### config.mk
export PLATFORM = asap7
export DESIGN_NAME = button_hold_repeat
export DESIGN_NICKNAME = d
export VERILOG_FILES = /design/src/rtl/button_hold_repeat.sv
export SDC_FILE = /design/constraint.sdc
export NUM_CORES = 1
export LEC_CHECK = 0
export BUFFER_PORTS_ARGS = -buffer_cell BUFx2_ASAP7_75t_R
export CORE_ASPECT_RATIO = 1.1
export CORE_MARGIN = 2.5
export CORE_UTILIZATION = 56
export CORNER = BC
export CTS_CLUSTER_DIAMETER = 8
export DETAILED_ROUTE_END_ITERATION = 12
export PLACE_DENSITY = 0.86
export RECOVER_POWER = 50
export SYNTH_ARGS = -nofsm -noshare
export SYNTH_HDL_FRONTEND = slang
export SYNTH_SLANG_ARGS = --single-unit
### constraint.sdc
# times in ps, capacitances in fF
create_clock -name clk_i -period 260 [get_ports clk_i]
set_input_delay 52 -clock clk_i [delete_from_list [all_inputs] [get_ports clk_i]]
set_output_delay 52 -clock clk_i [all_outputs]
set_load 5 [all_outputs]
### src/rtl/button_hold_repeat.sv
// Button hold/auto-repeat generator: emits press, repeat, long_press and release
// pulses plus a held level, all timed from a millisecond prescaler.
module button_hold_repeat #(
  parameter int unsigned CLK_PER_MS = 100000,
  parameter int unsigned HOLD_MS    = 500,
  parameter int unsigned REPEAT_MS  = 100,
  parameter int unsigned LONG_MS    = 2000
) (
  input  logic clk_i,
  input  logic rst_i,
  input  logic btn_level_i,
  output logic press_o,
  output logic repeat_o,
  output logic long_press_o,
  output logic release_o,
  output logic held_o
);

  localparam int unsigned PW = (CLK_PER_MS > 1) ? $clog2(CLK_PER_MS) : 1;
  localparam logic [PW-1:0] PRESC_MAX  = PW'(CLK_PER_MS - 1);
  localparam logic [15:0]   HOLD_LAST  = 16'(HOLD_MS - 1);
  localparam logic [15:0]   REP_LAST   = 16'(REPEAT_MS - 1);
  localparam logic [15:0]   LONG_LAST  = 16'(LONG_MS - 1);
  localparam bit            LONG_EN    = (LONG_MS != 0);

  localparam logic [1:0] ST_IDLE      = 2'd0;
  localparam logic [1:0] ST_PRESSED   = 2'd1;
  localparam logic [1:0] ST_REPEATING = 2'd2;

  logic [1:0]    state_q, state_d;
  logic          btn_q;
  logic [PW-1:0] presc_q, presc_d;
  logic [15:0]   ms_cnt_q, ms_cnt_d;
  logic [15:0]   rep_cnt_q, rep_cnt_d;
  logic          long_done_q, long_done_d;
  logic          press_q, press_d;
  logic          repeat_q, repeat_d;
  logic          long_q, long_d;
  logic          release_q, release_d;
  logic          held_q, held_d;
  logic          rise_s, fall_s, tick_s;

  assign rise_s = btn_level_i & ~btn_q;
  assign fall_s = ~btn_level_i & btn_q;
  assign tick_s = (state_q != ST_IDLE) && (presc_q == PRESC_MAX);

  // Next-state logic; a fall always takes priority over a coincident tick.
  always_comb begin
    state_d     = state_q;
    presc_d     = presc_q;
    ms_cnt_d    = ms_cnt_q;
    rep_cnt_d   = rep_cnt_q;
    long_done_d = long_done_q;
    press_d     = 1'b0;
    repeat_d    = 1'b0;
    long_d      = 1'b0;
    release_d   = 1'b0;
    case (state_q)
      ST_IDLE: begin
        if (rise_s) begin
          state_d     = ST_PRESSED;
          press_d     = 1'b1;
          presc_d     = '0;
          ms_cnt_d    = 16'd0;
          rep_cnt_d   = 16'd0;
          long_done_d = 1'b0;
        end else begin
          state_d = ST_IDLE;
        end
      end
      ST_PRESSED, ST_REPEATING: begin
        if (fall_s) begin
          state_d   = ST_IDLE;
          release_d = 1'b1;
          presc_d   = '0;
          ms_cnt_d  = 16'd0;
          rep_cnt_d = 16'd0;
        end else if (tick_s) begin
          presc_d  = '0;
          ms_cnt_d = (ms_cnt_q == 16'hFFFF) ? ms_cnt_q : ms_cnt_q + 16'd1;
          if (LONG_EN && (ms_cnt_q == LONG_LAST) && !long_done_q) begin
            long_d      = 1'b1;
            long_done_d = 1'b1;
          end else begin
            long_done_d = long_done_q;
          end
          if (state_q == ST_PRESSED) begin
            if (ms_cnt_q == HOLD_LAST) begin
              state_d   = ST_REPEATING;
              repeat_d  = 1'b1;
              rep_cnt_d = 16'd0;
            end else begin
              state_d = ST_PRESSED;
            end
          end else begin
            if (rep_cnt_q == REP_LAST) begin
              repeat_d  = 1'b1;
              rep_cnt_d = 16'd0;
            end else begin
              rep_cnt_d = rep_cnt_q + 16'd1;
            end
          end
        end else begin
          presc_d = presc_q + PW'(1);
        end
      end
      default: begin
        state_d     = ST_IDLE;
        presc_d     = '0;
        ms_cnt_d    = 16'd0;
        rep_cnt_d   = 16'd0;
        long_done_d = 1'b0;
      end
    endcase
    held_d = (state_d != ST_IDLE);
  end

  // State and output registers; btn_q resets high so a held button needs a fresh rise.
  always_ff @(posedge clk_i) begin
    if (rst_i) begin
      state_q     <= ST_IDLE;
      btn_q       <= 1'b1;
      presc_q     <= '0;
      ms_cnt_q    <= 16'd0;
      rep_cnt_q   <= 16'd0;
      long_done_q <= 1'b0;
      press_q     <= 1'b0;
      repeat_q    <= 1'b0;
      long_q      <= 1'b0;
      release_q   <= 1'b0;
      held_q      <= 1'b0;
    end else begin
      state_q     <= state_d;
      btn_q       <= btn_level_i;
      presc_q     <= presc_d;
      ms_cnt_q    <= ms_cnt_d;
      rep_cnt_q   <= rep_cnt_d;
      long_done_q <= long_done_d;
      press_q     <= press_d;
      repeat_q    <= repeat_d;
      long_q      <= long_d;
      release_q   <= release_d;
      held_q      <= held_d;
    end
  end

  assign press_o      = press_q;
  assign repeat_o     = repeat_q;
  assign long_press_o = long_q;
  assign release_o    = release_q;
  assign held_o       = held_q;

endmodule

==> summary.md, run 1 <==
| Metric | Value |
|---|---|
| Resized cells post-CTS | 0 |
| CP required | between 200 and 300 ps |
| Htree depth | 3 |
| Crit. End Element | flip-flop |
| Clock buffer depth | 2 |
| Power per cell area | approximately 15000 mW/mm² |
| Crit path DAT | approximately 280 ps |
| WL final | roughly 650 µm |
| Status | complete, no violations |
| Tmin final | 239.1 ps |
| Hold Path Class | in -> reg |
| Detail Placement HPWL | around 490 µm |
| Setup violations, final | 0 |
| Unrepaired setup endpoints after global routing | false |
| CTS Root Cell | BUFx2 |
| Count of cell types in the netlist | 33 |
| CORE AREA | a little over 70 µm² |
| Top FF cell, synth | DFFHQNx1 |
| Post-layout total power | between 600 and 700 µW |
| Antenna Cells | 0 |
| 1st-iter DRT viols | 73 |
| Hold Vio Cnt, Final | 0 |
| Maximum vdd ir drop | about 3.6 mV |
| Layout cell share with drive strength beyond 1 | 0.2972 |
| Max-Cap Viols | 0 |
| Top Ports | 8 |
| Die Wd | between 10 and 15 µm |
| Maximum number of pins on one net before global-route repair | 17 |
| PortBufs | 7 |
| Gr ovfl total | 0 |
| DRC errors left | 0 |
| Setup_tns | 0 ps |
| Synth Net Count | 310 |
| Least-Margin Pin Slew | 79.25 ps |
| CTS sink count | 58 |
| Yosys reg bits | between 50 and 60 |
| Vias/cell | just under 7 |
| First-pass GRT wire length | between 1 and 1.5 mm |
| Drt wl/cell | about 1.7 µm |
| # rows | 32 |
| Num CTS Buffers | 9 |
| Number of post-CTS setup repair buffers | 0 |
| Clk network pwr share | 0.422 |
| Synth warn | 1 |
| Leakage | ~28 nW |
| Seq/Total Area, Yosys | 0.4057 |
| Die area | 185.8 µm² |
| ANT nets after route | 0 |
| Final Max Tran Viols | 0 |
| Internal | 509.9 µW |
| Net Sw Frac | 0.2247 |
| Worst clock skew | around 4.5 ps |
| Cells after Synth | ~310 |
| Fin area | 45.30 µm² |
| Logic pwr share | 0.062 |
| Initial Utilization | 0.5917 |
| Fin nets | ~320 |
| Placed Cells | between 300 and 400 |
| Die Y | ~14 µm |
| Register share of total power | 0.516 |
| Placed Area | roughly 44 µm² |
| Fin util | 0.6430 |
| Final Cycle Share | 0.9194 |
| Skew-Pair Late Insertion Delay | between 40 and 50 ps |
| TritonCTS clock tree | done |
| Synthesized area | approximately 42 µm² |
| Drt pass-1 iters | 4 |
| Critical Path Fanout Max | 16 |
| P_sw | approximately 150 µW |
| GRT Total Usage | 0.04428 |
| Area Growth Syn to Fin | 8.675% |
| Vias in the first global route | around 2500 |
| Fmax | 4183 MHz |
| Number of non-filler instances in the completed layout | between 300 and 400 |
| Vias post-DR | around 2700 |
| Critical Path Start Type | flip-flop |
| GP Congestion | around 0.56 |
| Post-Syn Area per Cell | about 0.14 µm² |
| Slew headroom | 0.7524 |
| Worst-path clk slew | about 22 ps |
| Crit path kind | reg -> reg |
| Hold-fix buffers, CTS | 0 |
| FFs w/ async S/R, synth | 0 |
==> final cells by class <==
cell class / instances / area, µm²
fillers: 357 / 25.15
multi-input cells: 211 / 22.53
flip-flops and latches: 58 / 16.91
well taps: 64 / 1.866
clock buffers: 15 / 1.735
repair buffers: 14 / 1.166
inverters: 25 / 1.094
==> power by group through the flow <==
stage / clock, mW / combinational, mW / sequential [mW]
2_1_floorplan: 0 / 0.0364 / 0.354
3_3_place_gp: 0 / 0.0406 / 0.353
3_5_place_dp: 0 / 0.0409 / 0.353
4_1_cts: 0.278 / 0.0410 / 0.340
5_1_grt: 0.288 / 0.0430 / 0.340
6_report: 0.277 / 0.0408 / 0.340
==> cell usage after synthesis (9+ instances only) <==
library cell  number  area [µm²]
AND2x2            17       1.487
AND3x1            24       2.100
AND4x1            13       1.327
AO21x1             9      0.7873
AOI21x1           10       1.166
BUFx2              9      0.6561
DFFHQNx1          58       16.91
INVx1             25       1.094
NAND2x1           13       1.137
NOR2x1            14       1.225
OA211x2           16       1.866
OAI21x1           22       2.566
OR2x2             12       1.050
OR3x1             16       1.400
==> critical path, stage by stage, from the launching register on <==
cell	delay [ps]
DFFHQNx1	56
XOR2x2	35
OAI21x1	12
AO31x2	33
NAND3x1	35
BUFx6f	26
XOR2x1	17
AND2x2	15
==> routing by layer <==
metal,routed length (µm),GRT usage,up-vias,part of all wire
M3,325,0.09008,110,0.50
M5,14,0.01088,0,0.022
M1,-,-,1106,-
M7,0,0,-,0
M2,259,0.09312,1461,0.40
M4,51,0.02056,15,0.078
M6,0,0,0,0
==> registers in the layout (all words and copies together) (netlist names) <==
name and cells:
long_done_q 1, presc_q 17, btn_q 1, state_q 2, long_press_o 1, repeat_o 1, ms_cnt_q 16, held_o 1
rep_cnt_q 16, press_o 1, release_o 1
==> metrics by stage <==
stage	hold slack [ps]	setup WS [ps]
final	25.74	20.94
after global routing	23.30	13.71
after CTS	25.40	20.99
after detailed placement	37.99	18.32
after global placement	36.81	21.01
after floorplan	36.02	6.995
==> cell usage in the layout, fill, tap and decap left out, types with 2 or more instances in the layout <==
master and count:
AND2x2 17, AND3x1 24, AND3x2 2, AND4x1 13, AND5x1 3, AO21x1 9, AO31x2 2, AOI21x1 10
BUFx12 4, BUFx2 19, BUFx3 5, DFFHQNx1 58, INVx1 25, NAND2x1 13, NAND3x1 4, NOR2x1 14
NOR3x1 3, OA211x2 16, OA21x2 2, OAI21x1 22, OR2x2 12, OR3x1 16, OR3x2 2, OR4x1 5
OR5x1 5, XNOR2x2 6, XOR2x2 6
==> path summary, 6_finish.rpt <==
path                       from             to  cells after the start  slack, ps
hold reg to reg   rep_cnt_q[10]  rep_cnt_q[10]                      1         38
setup reg to reg     state_q[1]    ms_cnt_q[0]                      7         21
hold / removal      btn_level_i          btn_q                      2         26
setup / recovery     state_q[1]    ms_cnt_q[0]                      7         21
==> logic make-up after synthesis <==
kind of cell | count (synthesis) | synth area share
buffers and inverters | 38 | 0.05386
AO/OA/AOI/OAI | 64 | 0.1826
AND/OR/NAND/NOR | 134 | 0.3075
flip-flops | 58 | 0.4057
XOR/XNOR | 13 | 0.05037
No activity file was read; power rests on OpenSTA's default activity.
==> inputs of run 2 (changes only) <==
--- a/config.mk
+++ b/config.mk
@@ -6,7 +6,8 @@
 export NUM_CORES = 1
 export LEC_CHECK = 0
 export BUFFER_PORTS_ARGS = -buffer_cell BUFx2_ASAP7_75t_R
-export CORE_ASPECT_RATIO = 1.1
+export CAP_MARGIN = 0
+export CORE_ASPECT_RATIO = 0.75
 export CORE_MARGIN = 2.5
 export CORE_UTILIZATION = 56
 export CORNER = BC
@@ -14,6 +15,7 @@
 export DETAILED_ROUTE_END_ITERATION = 12
 export PLACE_DENSITY = 0.86
 export RECOVER_POWER = 50
+export SLEW_MARGIN = 20
 export SYNTH_ARGS = -nofsm -noshare
 export SYNTH_HDL_FRONTEND = slang
 export SYNTH_SLANG_ARGS = --single-unit
==> summary.md, run 2 (synthesis results as in run 1) <==
| Metric | Value |
|---|---|
| PortBufs | 7 (unchanged) |
| Hold Path Class | in -> reg |
| Vias post-DR | 2747 (+2.0%) |
| Drt pass-1 iters | 3 (-1) |
| Hold-fix buffers, CTS | 0 (unchanged) |
| ANT nets after route | 0 (unchanged) |
| Gr ovfl total | 0 (unchanged) |
| Number of fillers in the final layout | 346 (-3.1%) |
| Top Ports | 8 (unchanged) |
| GRT Total Usage | 0.04376 (-0.0005200) |
| WL final | 653 µm (+0.46%) |
| Number of post-CTS setup repair buffers | 0 (unchanged) |
| Final Max Tran Viols | 0 (unchanged) |
| Worst path top cell family by delay | compound AO/OA/AOI/OAI gates |
| Worst path max stage delay | 52 ps (-5 ps) |
| Initial Utilization | 0.6009 (+0.009203) |
| WL M2 | 291 µm (+12%) |
| Critical Path Start Type | flip-flop |
| Largest reg by FF count | presc_q |
| Worst path bufs/invs | 1 (unchanged) |
| Vias/cell | 7.286 (+4.7%) |
| Slew headroom | 0.7507 (-0.001622) |
| Die Y | 12.47 µm (-11%) |
| Setup violations, final | 0 (unchanged) |
| Worst-path clk slew | 24 ps (+3 ps) |
| Post-layout total power | 707.3 µW (+7.5%) |
| First-pass GRT wire length | 1.084 mm (-3.1%) |
| Drt wl/cell | 1.732 µm (+3.1%) |
| CORE AREA | 69.37 µm² (-1.5%) |
| Fmax | 3946 MHz (-5.7%) |
| GP Congestion | 0.5604 (about the same) |
| Worst clock skew | 4.501 ps (-0.02077 ps) |
| Maximum vdd ir drop | 4.585 mV (+27%) |
| M3 WL | 288 µm (-11%) |
| Skew-Pair Late Insertion Delay | 46 ps (about the same) |
| Vias in the first global route | 2469 (-2.2%) |
| Unrepaired setup endpoints after global routing | false |
| Num CTS Buffers | 9 (unchanged) |
| TritonCTS clock tree | done |
| Max reg flops | 17 (unchanged) |
| M4 wire length | 64 µm (+25%) |
| Fin nets | 323 (+0.31%) |
| Die area | 186.6 µm² (+0.43%) |
| Hold Vio Cnt, Final | 0 (unchanged) |
| Multi-input logic area | 22.53 µm² (unchanged) |
| Clock buffer depth | 2 (unchanged) |
| Crit. End Element | flip-flop |
| Maximum number of pins on one net before global-route repair | 17 (unchanged) |
| Crit path kind | reg -> reg |
| Setup_tns | 0 ps (unchanged) |
| Crit path DAT | 290 ps (+13 ps) |
| Largest registers | presc_q x17, ms_cnt_q x16, rep_cnt_q x16 |
| Die Wd | 14.96 µm (+13%) |
| Reg area | 16.91 µm² (unchanged) |
| Layout cell share with drive strength beyond 1 | 0.3015 (+0.004325) |
| Tmin final | 253.4 ps (+14.38 ps) |
| Power per cell area | 15560 mW/mm² (+7.2%) |
| CP max-delay cell | DFFHQNx1 |
| CP required | 297 ps (-2 ps) |
| CTS sink count | 58 (unchanged) |
| Max-Cap Viols | 0 (unchanged) |
| Leakage | 28.45 nW (+2.0%) |
| Final Cycle Share | 0.9748 (+0.05532) |
| Commonest non-fill, non-tap cells in the layout | DFFHQNx1 (58), INVx1 (25), AND3x1 (24), OAI21x1 (22), BUFx2 (18) |
| Most common cell after layout, fill and taps aside | DFFHQNx1 |
| Htree depth | 3 (unchanged) |
| Antenna Cells | 0 (unchanged) |
| CTS Root Cell | BUFx2 |
| 1st-iter DRT viols | 122 (+67%) |
| # rows | 26 (-19%) |
| Resized cells post-CTS | 0 (unchanged) |
| Area Growth Syn to Fin | 9.025% |
| DRC errors left | 0 (unchanged) |
| Status | complete, no violations |
| Detail Placement HPWL | 496.6 µm (+0.96%) |
| Worst-path cell chain | XOR2x2 > OAI21x1 > AO31x2 > NAND3x1 > BUFx6f > XOR2x1 > AND2x2 |
| Critical Path Fanout Max | 16 (unchanged) |
| Least-Margin Pin Slew | 79.76 ps (+0.5190 ps) |
==> run 2: worst paths after layout <==
| check | from | to | slack, ps | cells after the start |
|---|---|---|---|---|
| min reg2reg | rep_cnt_q[10] | rep_cnt_q[10] | 39 | 1 |
| min | btn_level_i | btn_q | 25 | 2 |
| max | state_q[0] | ms_cnt_q[0] | 7 | 7 |
| max reg2reg | state_q[0] | ms_cnt_q[0] | 7 | 7 |
==> run 2: routing by layer <==
| metal | share of wire | up-vias | GRT usage |
|---|---|---|---|
| M1 | - | 1109 | - |
| M2 | 0.45 | 1485 | 0.1061 |
| M3 | 0.44 | 140 | 0.07672 |
| M4 | 0.098 | 13 | 0.02059 |
| M5 | 0.012 | 0 | 0.009251 |
| M6 | 0 | 0 | 0 |
| M7 | 0 | - | 0 |
==> run 2: layout make-up <==
type / instances / area share
inverter: 25 / 0.02406
multi-input combinational: 211 / 0.4957
sequential: 58 / 0.3722
tap: 52 / 0.03337
timing repair buffer: 15 / 0.02759
clock buffer: 15 / 0.04556
clock inverter: 1 / 0.001604
==> run 2: where the power goes <==
group	total (mW)	internal (mW)	switching [mW]
Combinational	0.0412	0.0143	0.0268
Clock	0.327	0.198	0.128
Sequential	0.339	0.337	0.00233
==> run 2: through the flow <==
| step | hold slack (ps) | cells | util | worst slack, ps | cell area, µm² |
|---|---|---|---|---|---|
| after detailed placement | 38.07 | 361 | 0.6244 | 10.20 | 43.32 |
| final | 25.03 | 377 | 0.6551 | 6.562 | 45.45 |
| after CTS | 24.10 | 377 | 0.6553 | 10.72 | 45.46 |
| after floorplan | 36.02 | 307 | - | 6.995 | 41.68 |
| after global routing | 22.35 | 377 | 0.6551 | 0.2821 | 45.45 |
| after global placement | 37.11 | 361 | 0.6244 | 13.59 | 43.32 |
==> inputs of run 3 (changes only) <==
--- a/config.mk
+++ b/config.mk
@@ -9,11 +9,11 @@
 export CAP_MARGIN = 0
 export CORE_ASPECT_RATIO = 0.75
 export CORE_MARGIN = 2.5
-export CORE_UTILIZATION = 56
+export CORE_UTILIZATION = 65
 export CORNER = BC
 export CTS_CLUSTER_DIAMETER = 8
 export DETAILED_ROUTE_END_ITERATION = 12
-export PLACE_DENSITY = 0.86
+export PLACE_DENSITY = 0.93
 export RECOVER_POWER = 50
 export SLEW_MARGIN = 20
 export SYNTH_ARGS = -nofsm -noshare
==> constraint.sdc (replaced) <==
# times in ps, capacitances in fF
create_clock -name clk_i -period 300 [get_ports clk_i]
set_input_delay 60 -clock clk_i [delete_from_list [all_inputs] [get_ports clk_i]]
set_output_delay 60 -clock clk_i [all_outputs]
set_load 5 [all_outputs]
==> summary.md, run 3 (synthesis results as in run 1) <==
| Metric | Value |
|---|---|
| Maximum vdd ir drop | 4.097 mV (-11%) |
| Setup violations, final | 0 (unchanged) |
| Resized cells post-CTS | 0 (unchanged) |
| Hold Crit Depth | 2 (unchanged) |
| Most common cell after layout, fill and taps aside | DFFHQNx1 |
| Crit path kind | reg -> reg |
| Number of post-CTS setup repair buffers | 0 (unchanged) |
| First-pass GRT wire length | 1.100 mm (+1.5%) |
| Unrepaired setup endpoints after global routing | false |
| Critical Path Fanout Max | 20 (+4) |
| Die area | 170.0 µm² (-8.9%) |
| TritonCTS clock tree | done |
| Crit. End Element | flip-flop |
| Hold path start | btn_level_i |
| Worst r2r src | state_q[1] |
| Worst path bufs/invs | 1 (unchanged) |
| 1st-iter DRT viols | 89 (-27%) |
| Leakage | 27.15 nW (-4.6%) |
| Final Max Tran Viols | 0 (unchanged) |
| CTS Root Cell | BUFx2 |
| DRC errors left | 0 (unchanged) |
| Number of non-filler instances in the completed layout | 368 (-2.4%) |
| Vias post-DR | 2702 (-1.6%) |
| ANT nets after route | 0 (unchanged) |
| Largest registers | presc_q x17, ms_cnt_q x16, rep_cnt_q x16 |
| Detail Placement HPWL | 482 µm (-2.9%) |
| Tmin final | 253.4 ps (-0.04202 ps) |
| Fin nets | 318 (-1.5%) |
| Vias in the first global route | 2486 (+0.69%) |
| Largest reg by FF count | presc_q |
| Worst clock skew | 3.995 ps (-0.5052 ps) |
| # rows | 24 (-7.7%) |
| Worst path top cell family by delay | compound AO/OA/AOI/OAI gates |
| Hold-fix buffers, CTS | 0 (unchanged) |
| Worst-path cell chain | XOR2x2 > OAI21x1 > AO31x2 > NAND3x1 > BUFx6f > OR3x2 > AND3x2 |
| Antenna Cells | 0 (unchanged) |
| Top Ports | 8 (unchanged) |
| Worst-path clk slew | 22 ps (-2 ps) |
| Drt pass-1 iters | 4 (+1) |
| Hold Path Class | in -> reg |
| Final Cycle Share | 0.8447 (-0.1301) |
| PortBufs | 7 (unchanged) |
| WL final | 651 µm (-0.31%) |
| CP required | 337 ps (+40 ps) |
| CP max-delay cell | DFFHQNx1 |
| Area Growth Syn to Fin | 6.471% |
| Die Y | 11.94 µm (-4.3%) |
| Drt wl/cell | 1.769 µm (+2.1%) |
| Worst setup margin | 46.60 ps (+40.04 ps) |
| M4 wire length | 62 µm (-3.1%) |
| Fmax | 3946 MHz (about the same) |
| Setup_tns | 0 ps (unchanged) |
| Worst slack, placed | 50.77 ps (+40.57 ps) |
| Hold Vio Cnt, Final | 0 (unchanged) |
| Status | complete, no violations |
| Worst r2r path cells | 7 (unchanged) |
| Worst path depth | 7 (unchanged) |
| Clock buffer depth | 2 (unchanged) |
| Die Wd | 14.25 µm (-4.8%) |
| CORE AREA | 59.49 µm² (-14%) |
| GP Congestion | 0.5701 (+1.7%) |
| Placed Cells | 352 (-2.5%) |
| Commonest non-fill, non-tap cells in the layout | DFFHQNx1 (58), INVx1 (25), AND3x1 (24), OAI21x1 (22), BUFx2 (18) |
| Max reg flops | 17 (unchanged) |
| Num CTS Buffers | 9 (unchanged) |
| CTS sink count | 58 (unchanged) |
| CP startpoint | state_q[1] |
| Gr ovfl total | 0 (unchanged) |
| Crit path DAT | 290 ps (about the same) |
| Vias/cell | 7.342 (+0.77%) |
| Least-Margin Pin Slew | 80.95 ps (+1.189 ps) |
| Power per cell area | 12370 mW/mm² (-21%) |
| Initial Utilization | 0.7007 (+0.09986) |
| Slew headroom | 0.7470 (-0.003715) |
| Maximum number of pins on one net before global-route repair | 21 (+4) |
| M3 WL | 287 µm (-0.35%) |
| GRT Total Usage | 0.04913 (+0.005363) |
| Layout cell share with drive strength beyond 1 | 0.2906 (-0.01091) |
| WL M2 | 282 µm (-3.1%) |
| Htree depth | 3 (unchanged) |
| Skew-Pair Late Insertion Delay | 45 ps (about the same) |
| Max-Cap Viols | 0 (unchanged) |
| Worst path max stage delay | 57 ps (+5 ps) |
| Critical Path Start Type | flip-flop |
| Number of fillers in the final layout | 299 (-14%) |
==> run 3: changes by cell type in the layout (fill, tap and decap cells not counted), sizes merged <==
cell and change:
INV -1, BUF -4
==> run 3: worst paths after layout <==
check                           slack [ps]             to
worst min register to register          38  rep_cnt_q[10]
worst max-delay path                    47   ms_cnt_q[10]
worst min-delay path                    34          btn_q
worst max register to register          47   ms_cnt_q[10]
==> run 3: layout make-up <==
cell class	count	area [µm²]	area share
clock buffer	16	1.618	0.03647
inverter	25	1.094	0.02464
timing repair buffer	10	0.8311	0.01873
tap	48	1.400	0.03154
sequential	58	16.91	0.3811
multi-input combinational	211	22.53	0.5076
==> run 3: per-layer routing <==
metal,vias to the layer above,track usage,part of all wire
M5,3,0.01437,0.023
M4,19,0.02076,0.095
M7,-,0,0
M1,1099,-,-
M3,148,0.08453,0.44
M2,1433,0.1202,0.43
M6,0,0,0.0031
==> run 3: report_power, final <==
group	internal [mW]	switching (mW)
Clock	0.116	0.104
Combinational	0.0117	0.0221
Sequential	0.292	0.00293
Total	0.420	0.129
==> run 3: through the flow <==
step | hold WS [ps] | power, mW | instance area [µm²] | util
floorplan | 36.02 | 0.3381 | 41.68 | -
global placement | 37.36 | 0.3400 | 42.76 | 0.7189
detailed placement | 37.39 | 0.3406 | 42.76 | 0.7189
CTS | 32.97 | 0.5506 | 44.38 | 0.7461
global route | 31.26 | 0.5620 | 44.38 | 0.7461
finish | 33.82 | 0.5490 | 44.38 | 0.7461
